Note: the PDK is modified. The flow below ran on ASAP7 with modified .lib files, in which the cells' delays, pin capacitances and power were randomly rescaled. The results are therefore not those of the original ASAP7. The other PDK files (.lef, .gds, wire RC) are unchanged.

File: config.mk
export PLATFORM = asap7
export DESIGN_NAME = register_file_loader
export DESIGN_NICKNAME = d
export VERILOG_FILES = /design/src/rtl/register_file_loader.sv
export SDC_FILE = /design/constraint.sdc
export NUM_CORES = 1
export LEC_CHECK = 0
export BC_NLDM_LIB_FILES = /design/modified/asap7sc7p5t_AO_RVT_FF_nldm_211120.lib /design/modified/asap7sc7p5t_INVBUF_RVT_FF_nldm_220122.lib /design/modified/asap7sc7p5t_OA_RVT_FF_nldm_211120.lib /design/modified/asap7sc7p5t_SIMPLE_RVT_FF_nldm_211120.lib /design/modified/asap7sc7p5t_SEQ_RVT_FF_nldm_220123.lib
export BUFFER_PORTS_ARGS = -buffer_cell BUFx4_ASAP7_75t_R
export CORE_MARGIN = 2
export CORE_UTILIZATION = 54
export CORNER = BC
export CTS_CLUSTER_SIZE = 16
export DETAILED_ROUTE_END_ITERATION = 8
export PLACE_DENSITY = 0.9
export SLEW_MARGIN = 10
export SYNTH_ARGS = -nofsm -noshare
export SYNTH_HDL_FRONTEND = slang
export SYNTH_SLANG_ARGS = --single-unit
export TNS_END_PERCENT = 1
File: constraint.sdc
# times in ps, capacitances in fF
create_clock -name Clk -period 470 [get_ports Clk]
set_input_delay 117.5 -clock Clk [delete_from_list [all_inputs] [get_ports Clk]]
set_output_delay 117.5 -clock Clk [all_outputs]
set_load 1 [all_outputs]
File: src/rtl/register_file_loader.sv
// register_file_loader: streams words into a register file write port and
// reads each register back through both source ports to self-check it.
module register_file_loader #(
    parameter int DataWidth  = 16,
    parameter int SelectSize = 3,
    parameter int NumRegs    = 8
) (
    input  logic                  Clk,
    input  logic                  Reset_N,
    input  logic                  Start,
    input  logic                  Load_Valid,
    output logic                  Load_Ready,
    input  logic [DataWidth-1:0]  Load_Data,
    output logic                  REG_WE,
    output logic [SelectSize-1:0] REG_Dst,
    output logic [DataWidth-1:0]  DIn,
    output logic [SelectSize-1:0] REG_Src1,
    output logic [SelectSize-1:0] REG_Src2,
    input  logic [DataWidth-1:0]  SRC1,
    input  logic [DataWidth-1:0]  SRC2,
    output logic                  Busy,
    output logic                  Done,
    output logic                  Error,
    output logic [SelectSize-1:0] Err_Index,
    output logic [1:0]            Err_Port
);

    localparam logic [2:0] IDLE      = 3'd0;
    localparam logic [2:0] WAIT_DATA = 3'd1;
    localparam logic [2:0] WRITE     = 3'd2;
    localparam logic [2:0] VERIFY    = 3'd3;
    localparam logic [2:0] DONE      = 3'd4;

    localparam logic [SelectSize-1:0] LastIdx = SelectSize'(NumRegs - 1);

    logic [2:0]            state;
    logic [SelectSize-1:0] idx;
    logic [SelectSize-1:0] dst_q;
    logic [DataWidth-1:0]  data_q;
    logic                  error_q;
    logic [SelectSize-1:0] err_idx_q;
    logic [1:0]            err_port_q;
    logic [1:0]            miss;

    assign miss = {SRC2 != data_q, SRC1 != data_q};

    always_ff @(posedge Clk or negedge Reset_N) begin
        if (!Reset_N) begin
            state      <= IDLE;
            idx        <= '0;
            dst_q      <= '0;
            data_q     <= '0;
            error_q    <= 1'b0;
            err_idx_q  <= '0;
            err_port_q <= 2'b00;
        end else begin
            unique case (1'b1)
                (state == IDLE): begin
                    if (Start) begin
                        error_q    <= 1'b0;
                        err_idx_q  <= '0;
                        err_port_q <= 2'b00;
                        idx        <= '0;
                        state      <= WAIT_DATA;
                    end
                end
                (state == WAIT_DATA): begin
                    if (Load_Valid) begin
                        data_q <= Load_Data;
                        dst_q  <= idx;
                        state  <= WRITE;
                    end
                end
                (state == WRITE): begin
                    state <= VERIFY;
                end
                (state == VERIFY): begin
                    // a mismatch aborts; later registers stay untouched
                    if (miss != 2'b00) begin
                        error_q    <= 1'b1;
                        err_idx_q  <= idx;
                        err_port_q <= miss;
                        state      <= DONE;
                    end else if (idx == LastIdx) begin
                        state <= DONE;
                    end else begin
                        idx   <= idx + 1'b1;
                        state <= WAIT_DATA;
                    end
                end
                default: begin
                    state <= IDLE;
                end
            endcase
        end
    end

    assign Load_Ready = (state == WAIT_DATA);
    assign REG_WE     = (state != WRITE);
    assign REG_Dst    = dst_q;
    assign DIn        = data_q;
    assign REG_Src1   = idx;
    assign REG_Src2   = idx;
    assign Busy       = (state != IDLE);
    assign Done       = (state == DONE);
    assign Error      = error_q;
    assign Err_Index  = err_idx_q;
    assign Err_Port   = err_port_q;

endmodule

File: asap7_excerpts/config.mk
# Some lines of asap7/config.mk
# A value set with ?= is a default, which the design's own settings replace.
export DONT_USE_CELLS          = *x1p*_ASAP7* *xp*_ASAP7*
export DONT_USE_CELLS          += SDF* ICG*
export MIN_ROUTING_LAYER       ?= M2
export MIN_CLK_ROUTING_LAYER   ?= M4
export MAX_ROUTING_LAYER       ?= M7
File: asap7_excerpts/tech.lef
# Some lines of asap7/lef/asap7_tech_1x_201209.lef
LAYER M1
  TYPE ROUTING ;
  DIRECTION VERTICAL ;
  PITCH 0.036 ;
  WIDTH 0.018 ;
END M1
LAYER M2
  TYPE ROUTING ;
  DIRECTION HORIZONTAL ;
  WIDTH 0.018 ;
  PITCH 0.045 0.036 ;
END M2
LAYER M3
  TYPE ROUTING ;
  DIRECTION VERTICAL ;
  PITCH 0.036 ;
  WIDTH 0.018 ;
END M3
LAYER M4
  TYPE ROUTING ;
  DIRECTION HORIZONTAL ;
  PITCH 0.048 ;
  WIDTH 0.024 ;
END M4
LAYER M5
  TYPE ROUTING ;
  DIRECTION VERTICAL ;
  PITCH 0.048 ;
  WIDTH 0.024 ;
END M5
LAYER M6
  TYPE ROUTING ;
  DIRECTION HORIZONTAL ;
  PITCH 0.064 ;
  WIDTH 0.032 ;
END M6
LAYER M7
  TYPE ROUTING ;
  DIRECTION VERTICAL ;
  PITCH 0.064 ;
  WIDTH 0.032 ;
  TYPE ROUTING ;
  DIRECTION VERTICAL ;
END M7
# Some lines of asap7/lef/asap7sc7p5t_28_R_1x_220121a.lef
SITE asap7sc7p5t
  CLASS CORE ;
  SIZE 0.054 BY 0.270 ;
END asap7sc7p5t
File: asap7_excerpts/setRC.tcl
# Some lines of asap7/setRC.tcl
# kohm/um and fF/um, for estimates until the routed wires are extracted.
set_layer_rc -layer M2 -resistance 4.62311E-02 -capacitance 1.84542E-01
set_layer_rc -layer M3 -resistance 3.63251E-02 -capacitance 1.53955E-01
set_layer_rc -layer M4 -resistance 2.03083E-02 -capacitance 1.89434E-01
set_layer_rc -layer M5 -resistance 1.93005E-02 -capacitance 1.71593E-01
set_layer_rc -layer M6 -resistance 1.18619E-02 -capacitance 1.76146E-01
set_layer_rc -layer M7 -resistance 1.25311E-02 -capacitance 1.47030E-01
set_wire_rc -signal -resistance 3.23151E-02 -capacitance 1.73323E-01
set_wire_rc -clock -resistance 5.13971E-02 -capacitance 1.44549E-01
File: asap7_excerpts/modified/cells.lib
/* modified .lib (not the original values) */
/* Excerpt of the modified library that the flow read. Cells: for some kinds of gate, the type with
   the most total area after synthesis of run 1. It also covers part of the worst setup path after
   layout of run 1. Some of that path's arcs have their delay table, with only the index points near
   the path's slews and loads. The other tables are samples, cut to their first index points. Units
   and nominal conditions, the same in each file, are given once. Everything else is left out. */
/* /design/modified/asap7sc7p5t_AO_RVT_FF_nldm_211120.lib (modified) */
library (asap7sc7p5t_AO_RVT_FF_nldm_211120) {
  delay_model : table_lookup;
  capacitive_load_unit (1,ff);
  leakage_power_unit : "1pW";
  time_unit : "1ps";
  voltage_unit : "1V";
  nom_voltage : 0.77;
  lu_table_template (delay_template_7x7_x1) {
    variable_1 : input_net_transition;
    variable_2 : total_output_net_capacitance;
  }
  cell (AO21x1_ASAP7_75t_R) {
    area : 0.08748;
    leakage_power () {
      value : 92.6771;
    }
    pin (Y) {
      direction : output;
      function : "(A1 * A2) + (B)";
      timing () {
        related_pin : "A1";
        timing_sense : positive_unate;
        timing_type : combinational;
        cell_rise (delay_template_7x7_x1) {
          index_1 ("5, 10");
          index_2 ("0.72, 1.44, 2.88");
          values ( \
            "15.3819, 18.2195, 23.3021", \
            "16.4771, 19.3194, 24.3953" \
          );
        }
      }
    }
    pin (A1) {
      direction : input;
      capacitance : 0.694409;
    }
    pin (A2) {
      direction : input;
      capacitance : 0.710274;
    }
    pin (B) {
      direction : input;
      capacitance : 0.710599;
    }
  }
}
/* /design/modified/asap7sc7p5t_INVBUF_RVT_FF_nldm_220122.lib (modified) */
library (asap7sc7p5t_INVBUF_RVT_FF_nldm_211120) {
  lu_table_template (delay_template_7x7_x1) {
    variable_1 : input_net_transition;
    variable_2 : total_output_net_capacitance;
  }
  cell (BUFx2_ASAP7_75t_R) {
    area : 0.0729;
    leakage_power () {
      value : 80.8901;
    }
    pin (Y) {
      direction : output;
      function : "A";
    }
    pin (A) {
      direction : input;
      capacitance : 0.421241;
    }
  }
  cell (BUFx4_ASAP7_75t_R) {
    area : 0.10206;
    pin (Y) {
      direction : output;
      function : "A";
      timing () {
        related_pin : "A";
        timing_sense : positive_unate;
        timing_type : combinational;
        cell_fall (delay_template_7x7_x1) {
          index_1 ("20, 40");
          index_2 ("2.88, 5.76");
          values ( \
            "21.7687, 24.1318", \
            "27.4226, 29.8348" \
          );
        }
      }
    }
    pin (A) {
      direction : input;
      capacitance : 0.424835;
    }
  }
  cell (INVx1_ASAP7_75t_R) {
    area : 0.04374;
    leakage_power () {
      value : 30.3331;
    }
    pin (Y) {
      direction : output;
      function : "!A";
      timing () {
        related_pin : "A";
        timing_sense : negative_unate;
        timing_type : combinational;
        cell_rise (delay_template_7x7_x1) {
          index_1 ("5, 10");
          index_2 ("0.72, 1.44, 2.88");
          values ( \
            "4.37585, 6.03971, 9.29781", \
            "5.62111, 7.45655, 10.7" \
          );
        }
      }
    }
    pin (A) {
      direction : input;
      capacitance : 0.711065;
    }
  }
}
/* /design/modified/asap7sc7p5t_OA_RVT_FF_nldm_211120.lib (modified) */
library (asap7sc7p5t_OA_RVT_FF_nldm_211120) {
  lu_table_template (delay_template_7x7_x1) {
    variable_1 : input_net_transition;
    variable_2 : total_output_net_capacitance;
  }
  cell (OA21x2_ASAP7_75t_R) {
    area : 0.10206;
    leakage_power () {
      value : 82.8751;
    }
    pin (Y) {
      direction : output;
      function : "(A1 * B) + (A2 * B)";
      timing () {
        related_pin : "A1";
        timing_sense : positive_unate;
        timing_type : combinational;
        cell_rise (delay_template_7x7_x1) {
          index_1 ("5, 10");
          index_2 ("1.44, 2.88");
          values ( \
            "16.7269, 19.4333", \
            "18.2899, 20.9969" \
          );
        }
      }
    }
    pin (A1) {
      direction : input;
      capacitance : 0.636908;
    }
    pin (A2) {
      direction : input;
      capacitance : 0.667945;
    }
    pin (B) {
      direction : input;
      capacitance : 0.655411;
    }
  }
}
/* /design/modified/asap7sc7p5t_SIMPLE_RVT_FF_nldm_211120.lib (modified) */
library (asap7sc7p5t_SIMPLE_RVT_FF_nldm_250407) {
  lu_table_template (delay_template_7x7) {
    variable_1 : input_net_transition;
    variable_2 : total_output_net_capacitance;
  }
  power_lut_template (power_template_7x7) {
    variable_1 : input_transition_time;
    variable_2 : total_output_net_capacitance;
  }
  cell (AND4x1_ASAP7_75t_R) {
    area : 0.10206;
    cell_leakage_power : 68.7594;
    leakage_power () {
      value : 68.7594;
    }
    pin (Y) {
      direction : output;
      function : "(A * B * C * D)";
      timing () {
        related_pin : "A";
        timing_sense : positive_unate;
        timing_type : combinational;
        cell_rise (delay_template_7x7) {
          index_1 ("5, 10, 20");
          index_2 ("0.72, 1.44");
          values ( \
            "18.2729, 21.0428", \
            "19.3842, 22.1529", \
            "21.8718, 24.6278" \
          );
        }
      }
    }
    pin (A) {
      direction : input;
      capacitance : 0.637862;
    }
    pin (B) {
      direction : input;
      capacitance : 0.595443;
    }
    pin (C) {
      direction : input;
      capacitance : 0.593748;
    }
    pin (D) {
      direction : input;
      capacitance : 0.611154;
    }
  }
  cell (NAND2x1_ASAP7_75t_R) {
    area : 0.08748;
    cell_leakage_power : 46.7346;
    leakage_power () {
      value : 46.7346;
    }
    pin (Y) {
      direction : output;
      function : "(!A) + (!B)";
      timing () {
        related_pin : "B";
        timing_sense : negative_unate;
        timing_type : combinational;
        cell_rise (delay_template_7x7) {
          index_1 ("40, 80, 160");
          index_2 ("1.44, 2.88");
          values ( \
            "24.8054, 33.2864", \
            "33.681, 44.7989", \
            "46.7981, 61.6044" \
          );
        }
      }
    }
    pin (A) {
      direction : input;
      capacitance : 1.19767;
    }
    pin (B) {
      direction : input;
      capacitance : 1.19941;
    }
  }
  cell (NOR2x1_ASAP7_75t_R) {
    area : 0.08748;
    cell_leakage_power : 43.1205;
    leakage_power () {
      value : 43.1205;
    }
    pin (Y) {
      direction : output;
      function : "(!A * !B)";
      timing () {
        related_pin : "B";
        timing_sense : negative_unate;
        timing_type : combinational;
        cell_fall (delay_template_7x7) {
          index_1 ("20, 40");
          index_2 ("0.72, 1.44, 2.88");
          values ( \
            "11.1891, 14.5117, 19.8251", \
            "14.1176, 18.4365, 25.4094" \
          );
        }
      }
      internal_power () {
        related_pin : "B";
        rise_power (power_template_7x7) {
          index_1 ("5, 10, 20");
          index_2 ("0.72, 1.44");
          values ( \
            "1.10728, 1.13287", \
            "1.07883, 1.10005", \
            "1.0738, 1.08457" \
          );
        }
      }
    }
    pin (A) {
      direction : input;
      capacitance : 0.936918;
    }
    pin (B) {
      direction : input;
      capacitance : 0.949603;
    }
  }
  cell (OR3x1_ASAP7_75t_R) {
    area : 0.08748;
    cell_leakage_power : 65.526;
    leakage_power () {
      value : 65.526;
    }
    pin (Y) {
      direction : output;
      function : "(A) + (B) + (C)";
      timing () {
        related_pin : "A";
        timing_sense : positive_unate;
        timing_type : combinational;
        cell_rise (delay_template_7x7) {
          index_1 ("5, 10");
          index_2 ("0.72, 1.44");
          values ( \
            "10.5847, 12.7901", \
            "12.0757, 14.2839" \
          );
        }
      }
    }
    pin (A) {
      direction : input;
      capacitance : 0.68638;
    }
    pin (B) {
      direction : input;
      capacitance : 0.643846;
    }
    pin (C) {
      direction : input;
      capacitance : 0.678581;
    }
  }
  cell (TIEHIx1_ASAP7_75t_R) {
    area : 0.04374;
    cell_leakage_power : 0.795658;
    leakage_power () {
      value : 0.795658;
    }
    pin (H) {
      direction : output;
      function : "1";
    }
  }
  cell (XOR2x2_ASAP7_75t_R) {
    area : 0.16038;
    cell_leakage_power : 126.176;
    leakage_power () {
      value : 126.176;
    }
    pin (Y) {
      direction : output;
      function : "(A * !B) + (!A * B)";
      timing () {
        related_pin : "A";
        timing_sense : non_unate;
        timing_type : combinational;
        cell_rise (delay_template_7x7) {
          index_1 ("5, 10, 20");
          index_2 ("1.44, 2.88");
          values ( \
            "19.0114, 21.1391", \
            "20.2191, 22.3502", \
            "22.3193, 24.4522" \
          );
        }
      }
      internal_power () {
        related_pin : "B";
        rise_power (power_template_7x7) {
          index_1 ("5, 10, 20");
          index_2 ("1.44, 2.88");
          values ( \
            "1.77215, 1.79065", \
            "1.75536, 1.77761", \
            "1.74586, 1.76673" \
          );
        }
      }
    }
    pin (A) {
      direction : input;
      capacitance : 1.04562;
    }
    pin (B) {
      direction : input;
      capacitance : 1.13583;
    }
  }
}
/* /design/modified/asap7sc7p5t_SEQ_RVT_FF_nldm_220123.lib (modified) */
library (asap7sc7p5t_SEQ_RVT_FF_nldm_220123) {
  lu_table_template (delay_template_7x7) {
    variable_1 : input_net_transition;
    variable_2 : total_output_net_capacitance;
  }
  power_lut_template (passive_power_template_7x1) {
    variable_1 : input_transition_time;
  }
  cell (DFFASRHQNx1_ASAP7_75t_R) {
    area : 0.37908;
    leakage_power () {
      value : 257.406;
    }
    pin (QN) {
      direction : output;
      function : "IQN";
      timing () {
        related_pin : "CLK";
        timing_sense : non_unate;
        timing_type : rising_edge;
        cell_fall (delay_template_7x7) {
          index_1 ("5, 10, 20");
          index_2 ("5.76, 11.52");
          values ( \
            "74.9986, 95.6612", \
            "77.0401, 97.7019", \
            "80.7709, 101.429" \
          );
        }
      }
    }
    pin (CLK) {
      direction : input;
      capacitance : 0.372332;
      internal_power () {
        when : "(!D * !RESETN * !SETN * !QN)";
        rise_power (passive_power_template_7x1) {
          index_1 ("5, 10");
          values ( \
            "0.551925, 0.543939" \
          );
        }
      }
    }
    pin (D) {
      direction : input;
      capacitance : 0.461337;
    }
    pin (RESETN) {
      direction : input;
      capacitance : 0.594153;
    }
    pin (SETN) {
      direction : input;
      capacitance : 0.8617;
    }
    ff (IQN,IQNN) {
      clear : "!SETN";
      clocked_on : "CLK";
      next_state : "!D";
      preset : "!RESETN";
    }
  }
}
The following results are with the modified .lib, not the original.
* Yosys cells after proc, flatten, opt, wreduce, memory -nomap -nowiden
Cells that the tools add are included.
** Word-level totals
- Bits in registers :: 31
- Bits of input ports :: 52
** Cells by class
- $add $sub $neg :: 1
- Equal/unequal tests :: 13
- Muxes and demuxes :: 17
- Reduce and logical (&&, ||, !) cells :: 8
** Operators by type and width (count)
- 16-bit != test :: 2
- 3-bit two-way mux :: 8
- 3-bit one-hot mux with 2 select lines :: 2
- 3-bit one-hot mux with 4 select lines :: 1
- 2-bit != test (second input constant) :: 4
- 3-bit by 2-bit == test with 1-bit output (second input constant) :: 2
- 3-bit == test (second input constant) :: 2
- 2-bit two-way mux :: 2
- 2-bit one-hot mux with 2 select lines :: 1
- 2-bit AND reduction :: 2
- 4-bit AND reduction :: 1
- 2-bit nonzero test :: 2
- 3-bit by 1-bit adder with 3-bit output (second input constant) :: 1
- 3-bit by 1-bit == test with 1-bit output (second input constant) :: 1
- 3-bit logical NOT :: 1
- 3-bit by 2-bit != test with 1-bit output (second input constant) :: 1
- 3-bit AND reduction :: 1
- 3-bit nonzero test :: 1
- 1-bit two-way mux :: 2
- 2-bit by 1-bit != test with 1-bit output (second input constant) :: 1
- 1-bit one-hot mux with 2 select lines :: 1

* Depth between registers and ports, before layout
Gate-level depths: netlist of run 1.
- Word-level depth :: 4
- Gate-level depth with buffers :: 8

* Worst setup path after synthesis of run 1
OpenSTA, ideal clock, no wires.
- Path kind :: input-to-reg
- From :: input SRC1[9]
- To :: register err_port_q[0] (netlist: Err_Port[0])
- Arrival :: 266.2 ps
- Required time :: 450.1 ps
- Path slack :: 183.9 ps
- Cell stages on the path :: 6
- Buffers on the path :: 0
- Cell sequence :: XNOR2x1 -> OR4x1 -> OR5x1 -> NOR3x1 -> AO21x2 -> AO32x2
** On the way
- Cells in the longest elaborated chain, start to end :: 4
- Elaborated cells on any way between the ends :: 6
** RTL lines
- from (decl) :: RTL line 19 : input logic [DataWidth-1:0] SRC1,
- 16-bit != test (*) :: RTL line 45 : assign miss = {SRC2 != data_q, SRC1 != data_q};
- 2-bit nonzero test :: RTL line 79 : if (miss != 2'b00) begin
- 2-bit by 1-bit != test with 1-bit output (no line)
- 3-bit AND reduction (no line)
- to (signal assigned) :: RTL line 82 : err_port_q <= miss;
- to (decl) :: RTL line 42 : logic [1:0] err_port_q;
Every way passes the cells marked *; elsewhere a longest branch is shown, timed or not. The select of a mux whose other input is x is not followed.
A chain may end at the register's enable or synchronous reset.

* Worst setup path after layout of run 1
- From :: register state[1]
- To :: output Done
** On the way
- Cells in the longest elaborated chain, start to end :: 1
** RTL lines
- from (decl) :: RTL line 36 : logic [2:0] state;
- from (signal assigned) :: RTL line 49 : state <= IDLE;
- from (signal assigned) :: RTL line 64 : state <= WAIT_DATA;
- from (signal assigned) :: RTL line 71 : state <= WRITE;
- 3-bit == test :: RTL line 105 : assign Done = (state == DONE);
- to (decl) :: RTL line 22 : output logic Done,
Every way passes these cells.

* Cells and area after synthesis of run 1, for the excerpt's cell types
** Instances and area
- DFFASRHQNx1 :: count 31, area of all instances 11.751 µm²
- XOR2x2 :: count 16, area of all instances 2.566 µm²
- NOR2x1 :: count 23, area of all instances 2.012 µm²
- AO21x1 :: count 18, area of all instances 1.575 µm²
- INVx1 :: count 34, area of all instances 1.487 µm²
- OA21x2 :: count 6, area of all instances 0.612 µm²
- BUFx2 :: count 8, area of all instances 0.583 µm²
- AND4x1 :: count 5, area of all instances 0.510 µm²
- NAND2x1 :: count 4, area of all instances 0.350 µm²
- OR3x1 :: count 4, area of all instances 0.350 µm²
- BUFx4 :: count 1, area of all instances 0.102 µm²
- TIEHIx1 :: count 1, area of all instances 0.044 µm²
- other types (22) :: count 53, area of all instances 7.144 µm²
- all cells :: count 204, area of all instances 29.087 µm²

* Worst setup path after layout of run 1, arc by arc
With extracted wires. A load is pins plus wire; the timer also models wire resistance, so a delay can differ from the table's value at that load.
** Launch
- Path kind :: reg-to-output
- Clock arrival at the launching flip-flop :: 29.7 ps
** Arc by arc
- DFFASRHQNx1 :: pins CLK -> QN, edges rise -> fall, input wire delay 0.0 ps, input transition 14.3 ps, fanout 7, load 5.91 fF, cell delay 78.8 ps, output arrival 108.5 ps
- NAND2x1 :: pins B -> Y, edges fall -> rise, input wire delay 0.9 ps, input transition 56.6 ps, fanout 2, load 1.93 fF, cell delay 31.7 ps, output arrival 141.1 ps
- NOR2x1 :: pins B -> Y, edges rise -> fall, input wire delay 0.2 ps, input transition 36.9 ps, fanout 1, load 0.55 fF, cell delay 12.7 ps, output arrival 154.0 ps
- BUFx4 :: pins A -> Y, edges fall -> fall, input wire delay 0.0 ps, input transition 20.5 ps, fanout 1, load 1.29 fF, cell delay 20.6 ps, output arrival 174.6 ps
** End of the path
- Arrival :: 174.8 ps
- Required time :: 352.5 ps
- Path slack :: 177.7 ps

The following results are with the modified .lib, not the original.
==> reports/qor.csv, run 1 <==
stage,metric,value,unit
detailed_routing,Via density,5.86,
yosys,Commonest cells post-synth,"34 x INVx1, 31 x DFFASRHQNx1, 23 x NOR2x1, 18 x AO21x1, 16 x XOR2x2",
cts,Longest Clk Path Bufs,2,
cts,root buffer cell,BUFx2,
yosys,Cell variety after synth,34,
timing,setup ws final,178,ps
placement,pre-CTS WS,156,ps
worst_setup_path,Crit Path Class,flop to output port,
grt,GRT overflow,0,
pwr,PwrDens,20000,nW/um^2
floorplan,Die Y,11.3,um
timing,FMAX,3.42,GHz
grt,Most Crowded Layer GR,M2,
outcome,outcome,finished clean,
yosys,"top cells by area, synth","DFFASRHQNx1 40%, XOR2x2 8.8%, NOR2x1 6.9%, XNOR2x2 6.6%, AO21x1 5.4%",
yosys,Synth Instances,204,
floorplan,initial core utilization,57.3,%
layout,Final #Nets,367,
yosys,top-count cell post-synth,INVx1,
floorplan,die width,11.3,um
detailed_routing,DR pass1 iterations,3,
worst_setup_path,critical path arrival,175,ps
yosys,post-synthesis register bit count,31,
detailed_routing,Routed Antenna Nets,0,
detailed_routing,# DRC,0,
timing,Slew headroom,61.1,%
grt,M4 Use GR,6.51,%
placement,Buffers on Ports,86,
grt,M2 Usage GRT,11.8,%
run,max cap viols,0,
placement,Placed Cells,360,
timing,Setup TNS,0,ps
yosys,sequential share of the synthesized area,40.4,%
yosys,top-area cell type share of the netlist area,40.4,%
cts,TritonCTS clock tree,done,
layout,fin cells,367,
detailed_routing,routed wire length per instance,1.86,um
floorplan,Die Footprint,129,sq um
cts,Worst-Skew Late Latency,31,ps
detailed_routing,routed vias,2150,
cts,hold_buf cts,0,
worst_setup_path,Worst setup SP type,flop,
cts,CTS clock-pin slew for the worst setup and hold paths,17,ps
timing,Final Hold Viols,0,
cts,post-CTS setup buffers,0,
timing,Tmin final,292,ps
grt,first-pass GRT wire length,1050,um
yosys,ys async rst share,100,%
floorplan,Core Rows,26,
detailed_routing,WL final,683,um
worst_setup_path,CP Capture Type,output port,
yosys,Synth Area per Inst,0.143,sq um
hold_path,Hold Crit Class,flop to flop,
grt,largest net degree at the start of global routing,39,
worst_setup_path,"Max FO, Critical Path",7,
cts,cts bufs inserted,5,
detailed_routing,drt initial violations,61,
placement,GPL Wtd Cong,0.565,
yosys,Ys Warns,1,
worst_setup_path,Critical Path RT,353,ps
placement,HPWL after DPL,580,um
layout,Antenna Cells,0,
layout,share of cells above drive strength 1,46.7,%
timing,clock skew,2.60,ps
timing,number of setup violations in the final report,0,
grt,vias in the first global route,2130,
pwr,leakage,0.0222,uW
cts,cts repair resizes,0,
grt,global-route M3 utilization,11.6,%
floorplan,core area,50.8,sq um
yosys,Main synth FF type,DFFASRHQNx1,
yosys,Yosys top cell by area,DFFASRHQNx1,
timing,Slew @ Worst Pin,125,ps
pwr,Final Total Pwr,806,uW
timing,RSZ-0062 raised after global routing,false,
layout,area grow syn2layout,38.2,%
pwr,maximum vdd drop,4.19,mV
yosys,synthesized cell area,29.1,sq um
timing,max-slew violation count,0,
grt,total track usage,6.63,%
cts,Sink Count,31,
floorplan,I/O Pins,87,
cts,H-tree levels,2,
timing,fraction of the cycle the final worst path needs,62.2,%
## layout make-up
type	count	area, sq um
well taps	52	1.52
repair buffers	86	8.78
tie cells	31	1.36
clock inverters	1	0.0437
multi-input cells	126	14.7
clock buffers	6	0.598
fillers	245	10.6
inverters	34	1.49
flip-flops and latches	31	11.8
## worst max-delay path, cell delays in order, from the launching register on
cell and delay (ps):
DFFASRHQNx1 79, NAND2x1 32, NOR2x1 13, BUFx4 21
## flip-flops by register name, indices dropped and copies added, names as in the netlist
name       cells
DIn           16
REG_Src1       3
REG_Dst        3
Err_Port       2
Error          1
Err_Index      3
state          3
## per-layer routing
| layer | wire (um) | vias to the layer above |
|---|---|---|
| M7 | 0 | - |
| M6 | 0 | 0 |
| M5 | 45 | 0 |
| M4 | 133 | 43 |
| M3 | 297 | 168 |
| M2 | 207 | 1103 |
| M1 | - | 836 |
## layout by cell type, fill, tap and decap left out, types with 4 or more instances in the layout
cell type	Yosys	routed
XNOR2x2	12	12
OA21x2	6	6
OR3x1	4	4
INVx1	34	35
BUFx2	8	5
NOR2x1	23	23
AND2x2	4	4
AND4x1	5	5
BUFx4	1	86
AO21x2	5	5
DFFASRHQNx1	31	31
XNOR2x1	4	4
XOR2x2	16	16
TIEHIx1	1	31
AO21x1	18	18
NAND2x1	4	4
## where the power goes
group	switching (uW)	internal [uW]	total [uW]
Combinational	112	325	437
Clock	26.3	43.6	69.9
Sequential	55.7	243	298
## stage by stage
step	cell area, sq um	hold WS [ps]	utilization [%]
finish	40.2	49.8	79.2
global route	40.2	51.7	79.2
CTS	40.2	50.2	79.2
detailed placement	39.6	50.0	77.9
global placement	39.6	49.8	77.9
floorplan	30.4	47.8	-
## final timing paths
kind / cells past startpoint / end / slack [ps] / from
min in group asynchronous: 1 / DIn[14] / 83 / Reset_N
max reg2reg: 6 / Err_Port[0] / 209 / DIn[4]
max: 3 / Done / 178 / state[1]
min reg2reg: 1 / Error / 50 / Error
min: 1 / Error / 50 / Error
max in group asynchronous: 1 / DIn[7] / 373 / Reset_N
## cell families (layout without fill, tap and decap cells)
group / count (synthesis) / in the layout / share of synthesized area, %
xor gates and xnor gates: 32 / 32 / 17.8
DFF: 31 / 31 / 40.4
other: 1 / 31 / 0.150
AOI/OAI and AO/OA: 37 / 37 / 12.9
buffers and inverters: 46 / 127 / 8.97
and+or+nand+nor: 57 / 57 / 19.7
Note: power is estimated with default switching activity, not from simulation.
==> run 2, diff against run 1 <==
- CORE_UTILIZATION: 54 -> 51
- PLACE_DENSITY: 0.9 -> 0.86
- clock period: 470 -> 280 ps (I/O delays scaled with it)
The following results are with the modified .lib, not the original.
==> reports/qor.csv, run 2 (same netlist as run 1, synthesis figures left out) <==
stage,metric,value,unit,change
placement,Buffers on Ports,86,,unchanged
cts,H-tree levels,2,,unchanged
layout,"commonest non-fill, non-tap cell in the layout",BUFx4,,unchanged
worst_setup_path,Critical Path Start,DIn[4],,was state[1]
cts,Sink Count,31,,unchanged
grt,first-pass GRT wire length,1100,um,was 1050 um
cts,cts repair resizes,0,,unchanged
floorplan,Die Footprint,133,sq um,was 129 sq um
hold_path,Hold Crit Class,primary input to async pin,,was flop to flop
grt,vias in the first global route,2152,,was 2130
detailed_routing,Routed Antenna Nets,0,,unchanged
floorplan,Die Y,11.6,um,was 11.3 um
timing,RSZ-0062 raised after global routing,false,,unchanged
detailed_routing,WL final,711,um,was 683 um
worst_setup_path,start of the worst register-to-register path,DIn[4],,unchanged
floorplan,Core Rows,27,,was 26
placement,GPL Wtd Cong,0.552,,was 0.565
worst_setup_path,"Max FO, Critical Path",4,,was 7
timing,Tmin final,252,ps,
cts,CTS clock-pin slew for the worst setup and hold paths,16,ps,was 17 ps
timing,clock skew,1.92,ps,was 2.60 ps
cts,post-CTS setup buffers,0,,unchanged
detailed_routing,# DRC,0,,unchanged
grt,largest net degree at the start of global routing,32,,was 39
timing,fraction of the cycle the final worst path needs,90.0,%,
worst_setup_path,reg2reg setup slack,28,ps,was 209 ps
worst_setup_path,CP Capture Type,flop,,was output port
pwr,leakage,0.0225,uW,was 0.0222 uW
timing,Slew headroom,80.5,%,was 61.1%
grt,GRT overflow,0,,unchanged
detailed_routing,drt initial violations,45,,was 61
worst_setup_path,Worst setup SP type,flop,,unchanged
floorplan,die width,11.6,um,was 11.3 um
floorplan,core area,54.3,sq um,was 50.8 sq um
floorplan,I/O Pins,87,,unchanged
pwr,PwrDens,33000,nW/um^2,was 20000 nW/um^2
worst_setup_path,Critical Path RT,294,ps,was 353 ps
detailed_routing,routed vias,2217,,was 2150
cts,Longest Clk Path Bufs,2,,unchanged
cts,TritonCTS clock tree,done,,unchanged
timing,number of setup violations in the final report,0,,unchanged
outcome,outcome,finished clean,,unchanged
layout,Antenna Cells,0,,unchanged
layout,Final #Nets,373,,was 367
grt,total track usage,6.41,%,was 6.63%
timing,FMAX,3.97,GHz,
timing,Final Hold Viols,0,,unchanged
layout,Layout Utilization,74.9,%,was 79.2%
placement,HPWL after DPL,601,um,was 580 um
timing,max-slew violation count,0,,unchanged
detailed_routing,DR pass1 iterations,2,,was 3
detailed_routing,Via density,5.90,,was 5.86
detailed_routing,routed wire length per instance,1.89,um,was 1.86 um
timing,Setup TNS,0,ps,unchanged
layout,Final Cell Area,40.7,sq um,was 40.2 sq um
floorplan,initial core utilization,53.5,%,was 57.3%
layout,share of cells above drive strength 1,47.5,%,was 46.7%
worst_setup_path,R2R cell count,7,,was 6
placement,DP Area,40.2,sq um,was 39.6 sq um
run,max cap viols,0,,unchanged
cts,hold_buf cts,0,,unchanged
layout,area grow syn2layout,39.9,%,was 38.2%
layout,max reg flops,16,,unchanged
worst_setup_path,critical path arrival,266,ps,was 175 ps
worst_setup_path,Crit Path Class,flop to flop,,was flop to output port
worst_setup_path,worst r2r dst,REG_Src1[1],,was Err_Port[0]
pwr,maximum vdd drop,5.88,mV,was 4.19 mV
cts,cts bufs inserted,5,,unchanged
cts,root buffer cell,BUFx2,,unchanged
cts,Worst-Skew Late Latency,31,ps,about the same
layout,most frequent cells in the layout,"86 x BUFx4, 36 x INVx1, 31 x DFFASRHQNx1, 31 x TIEHIx1, 23 x NOR2x1",,"was 86 x BUFx4, 35 x INVx1, 31 x DFFASRHQNx1, 31 x TIEHIx1, 23 x NOR2x1"
timing,Slew @ Worst Pin,62.3,ps,was 125 ps
-- run 2: cell types whose count changed in the layout (fill, tap and decap cells not counted), sizes merged --
cell / delta
INV: +1
BUF: +6
-- run 2: worst max-delay path by stage --
stage               slack, ps  cells past startpoint           to
floorplan                  35                      6  Err_Port[0]
global placement           27                      7  Err_Port[0]
detailed placement         24                      8  REG_Src1[1]
CTS                        27                      7  REG_Src1[1]
global route               23                      6  Err_Port[0]
finish                     28                      7  REG_Src1[1]
-- run 2: critical path, cell delays in order (launching register included) --
cell and delay [ps]:
DFFASRHQNx1 75, XNOR2x1 18, OR4x1 29, OR5x1 34, NOR3x1 17, BUFx3 17
AND5x1 28, OA21x2 17
-- run 2: power by group --
| group | switching [uW] | leakage [uW] | internal, uW |
|---|---|---|---|
| sequential | 86.6 | 0.00467 | 407 |
| combinational | 198 | 0.0176 | 561 |
| clock | 45.5 | 0.000273 | 45.7 |
-- run 2: routing by layer --
metal  wire (um)  vias to the layer above  track usage [%]  part of all wire (%)
M7             0                        -                0                     0
M6             0                        0                0                     0
M5            55                        0             3.55                   7.7
M4           127                       46             6.11                    18
M3           306                      169             11.1                    43
M2           221                     1156             11.3                    31
M1             -                      846                -                     -
-- run 2: area by class of cell --
type | instances | area, sq um
tie | 31 | 1.36
tap | 54 | 1.57
fill | 293 | 13.6
sequential | 31 | 11.8
clock buffer | 6 | 0.437
timing repair buffer | 92 | 9.30
inverter | 34 | 1.49
clock inverter | 2 | 0.0875
multi-input combinational | 126 | 14.7
-- run 2: per-stage QoR --
stage / instances / hold slack, ps / setup WS [ps] / total power [uW]
after floorplan: 234 / 47.5 / 35.5 / 1020
after global placement: 368 / 49.8 / 26.5 / 1260
after detailed placement: 368 / 50.8 / 23.7 / 1260
after CTS: 376 / 35.2 / 27.2 / 1350
after global routing: 376 / 34.2 / 22.6 / 1380
final: 376 / 34.4 / 28.0 / 1340
==> run 3, diff against run 2 <==
- CORE_ASPECT_RATIO: not set -> 1.75
The following results are with the modified .lib, not the original.
==> reports/qor.csv, run 3 (same netlist as run 1, synthesis figures left out) <==
stage,metric,value,unit,change
worst_setup_path,Crit Path Class,flop to flop,,unchanged
cts,cts repair resizes,0,,unchanged
detailed_routing,DR WL M3,364,um,was 306 um
cts,cts bufs inserted,5,,unchanged
placement,Buffers on Ports,86,,unchanged
cts,Worst-Skew Late Latency,31,ps,about the same
detailed_routing,M4 WL post-DR,108,um,was 127 um
cts,CTS clock-pin slew for the worst setup and hold paths,16,ps,about the same
pwr,Internal,1050,uW,was 1010 uW
floorplan,Die Footprint,136,sq um,was 133 sq um
cts,root buffer cell,BUFx2,,unchanged
worst_setup_path,critical path arrival,266,ps,about the same
layout,Final #Nets,375,,was 373
layout,Layout Utilization,76.1,%,was 74.9%
timing,Final Hold Viols,0,,unchanged
cts,H-tree levels,2,,unchanged
worst_setup_path,CP Capture Type,flop,,unchanged
grt,vias in the first global route,2283,,was 2152
pwr,sequential power share,35.2,%,was 36.8%
cts,TritonCTS clock tree,done,,unchanged
cts,hold_buf cts,0,,unchanged
worst_setup_path,start of the worst register-to-register path,DIn[12],,was DIn[4]
worst_setup_path,CP max stage delay,77,ps,was 75 ps
worst_setup_path,"delay-heaviest family, CP",flip-flops,,was simple AND/OR/NAND/NOR gates
pwr,Net Sw Frac,24.2,%,was 24.6%
layout,area grow syn2layout,42.9,%,was 39.9%
outcome,outcome,finished clean,,unchanged
grt,Most Crowded Layer GR,M3,,was M2
floorplan,core area,54.6,sq um,was 54.3 sq um
layout,max reg flops,16,,unchanged
run,max cap viols,0,,unchanged
floorplan,Die Y,14.0,um,was 11.6 um
detailed_routing,routed wire length per instance,1.89,um,about the same
timing,Tmin final,252,ps,about the same
detailed_routing,routed vias,2225,,was 2217
worst_setup_path,worst r2r dst,Err_Port[0],,was REG_Src1[1]
pwr,leakage,0.0229,uW,was 0.0225 uW
pwr,Clock Power Share,8.5,%,was 6.8%
worst_setup_path,Critical Path RT,294,ps,about the same
timing,RSZ-0062 raised after global routing,false,,unchanged
timing,clock skew,2.10,ps,was 1.92 ps
detailed_routing,# DRC,0,,unchanged
timing,max-slew violation count,0,,unchanged
grt,M2 Usage GRT,9.30,%,was 11.3%
layout,share of cells above drive strength 1,48.0,%,was 47.5%
floorplan,Core Rows,36,,was 27
grt,total track usage,6.66,%,was 6.41%
cts,Sink Count,31,,unchanged
timing,Slew headroom,79.1,%,was 80.5%
grt,M4 Use GR,5.19,%,was 6.11%
timing,Slew @ Worst Pin,67.0,ps,was 62.3 ps
timing,number of setup violations in the final report,0,,unchanged
grt,largest net degree at the start of global routing,32,,unchanged
worst_setup_path,R2R cell count,6,,was 7
worst_setup_path,WP buf/inv,0,,was 1
grt,first-pass GRT wire length,1160,um,was 1100 um
layout,most frequent cells in the layout,"86 x BUFx4, 35 x INVx1, 31 x DFFASRHQNx1, 31 x TIEHIx1, 23 x NOR2x1",,"was 86 x BUFx4, 36 x INVx1, 31 x DFFASRHQNx1, 31 x TIEHIx1, 23 x NOR2x1"
layout,Antenna Cells,0,,unchanged
timing,FMAX,3.97,GHz,about the same
cts,post-CTS setup buffers,0,,unchanged
timing,Setup TNS,0,ps,unchanged
placement,HPWL after DPL,634,um,was 601 um
grt,GRT overflow,0,,unchanged
cts,Longest Clk Path Bufs,2,,unchanged
detailed_routing,Routed Antenna Nets,0,,unchanged
floorplan,I/O Pins,87,,unchanged
detailed_routing,DR pass1 iterations,4,,was 2
detailed_routing,wire length on M2,197,um,was 221 um
pwr,sw power,336,uW,was 330 uW
detailed_routing,WL final,746,um,was 711 um
detailed_routing,drt initial violations,15,,was 45
grt,global-route M3 utilization,13.8,%,was 11.1%
pwr,PwrDens,33400,nW/um^2,was 33000 nW/um^2
hold_path,Hold Crit Class,primary input to async pin,,unchanged
worst_setup_path,reg2reg setup slack,28,ps,about the same
worst_setup_path,Worst setup SP type,flop,,unchanged
placement,GPL Wtd Cong,0.548,,was 0.552
layout,"commonest non-fill, non-tap cell in the layout",BUFx4,,unchanged
pwr,maximum vdd drop,14.6,mV,was 5.88 mV
floorplan,die width,9.71,um,was 11.6 um
worst_setup_path,"Max FO, Critical Path",6,,was 4
worst_setup_path,CP Cell Sequence,XOR2x2 > AND4x1 > AND5x1 > AND2x6 > AO21x2 > AO32x2,,was XNOR2x1 > OR4x1 > OR5x1 > NOR3x1 > BUFx3 > AND5x1 > OA21x2
pwr,Logic pwr share,56.2,%,was 56.5%
timing,fraction of the cycle the final worst path needs,89.9,%,was 90.0%
worst_setup_path,Critical-path top delay cell,DFFASRHQNx1,,unchanged
detailed_routing,Via density,5.63,,was 5.90
floorplan,initial core utilization,53.3,%,was 53.5%
==> run 3: cell types whose count changed in the layout (fill, tap and decap cells not counted), sizes merged <==
cell,change
BUF,+2
INV,-1
==> run 3: how the worst max path moves through the flow <==
stage	from	end	slack [ps]	cells after the start
2_1_floorplan	DIn[9]	Err_Port[0]	35	6
3_3_place_gp	SRC1[9]	Err_Port[0]	25	7
3_5_place_dp	SRC1[4]	REG_Src1[1]	23	8
4_1_cts	DIn[4]	REG_Src1[1]	29	7
5_1_grt	DIn[12]	Err_Port[0]	25	6
6_report	DIn[12]	Err_Port[0]	28	6
==> run 3: through the flow <==
| step | area (sq um) | worst slack (ps) | total power [uW] | hold WS [ps] | instances |
|---|---|---|---|---|---|
| 3_5_place_dp | 40.9 | 22.9 | 1280 | 52.7 | 388 |
| 6_report | 41.6 | 28.2 | 1390 | 33.8 | 395 |
| 3_3_place_gp | 40.9 | 25.4 | 1270 | 49.7 | 388 |
| 2_1_floorplan | 30.4 | 35.5 | 1020 | 47.5 | 234 |
| 4_1_cts | 41.6 | 29.1 | 1400 | 35.5 | 395 |
| 5_1_grt | 41.6 | 24.7 | 1430 | 35.4 | 395 |
==> run 3: power by group through the flow <==
stage | clock network, uW | registers [uW] | logic (uW)
6_report | 118 | 490 | 782
2_1_floorplan | 0 | 486 | 533
3_5_place_dp | 0 | 497 | 784
3_3_place_gp | 0 | 496 | 777
5_1_grt | 124 | 494 | 807
4_1_cts | 119 | 490 | 788
==> run 3: layout make-up <==
type                            instances  area, sq um
Inverter                               34         1.49
Clock inverter                          1       0.0437
Sequential cell                        31         11.8
Fill cell                             274         13.0
Timing Repair Buffer                   94         9.54
Clock buffer                            6        0.598
Tap cell                               72         2.10
Multi-Input combinational cell        126         14.7
Tie cell                               31         1.36
==> run 3: routing by layer <==
layer	share of wire, %	up-vias
M3	49	167
M4	14	44
M6	0	0
M1	-	848
M5	10	0
M7	0	-
M2	26	1166
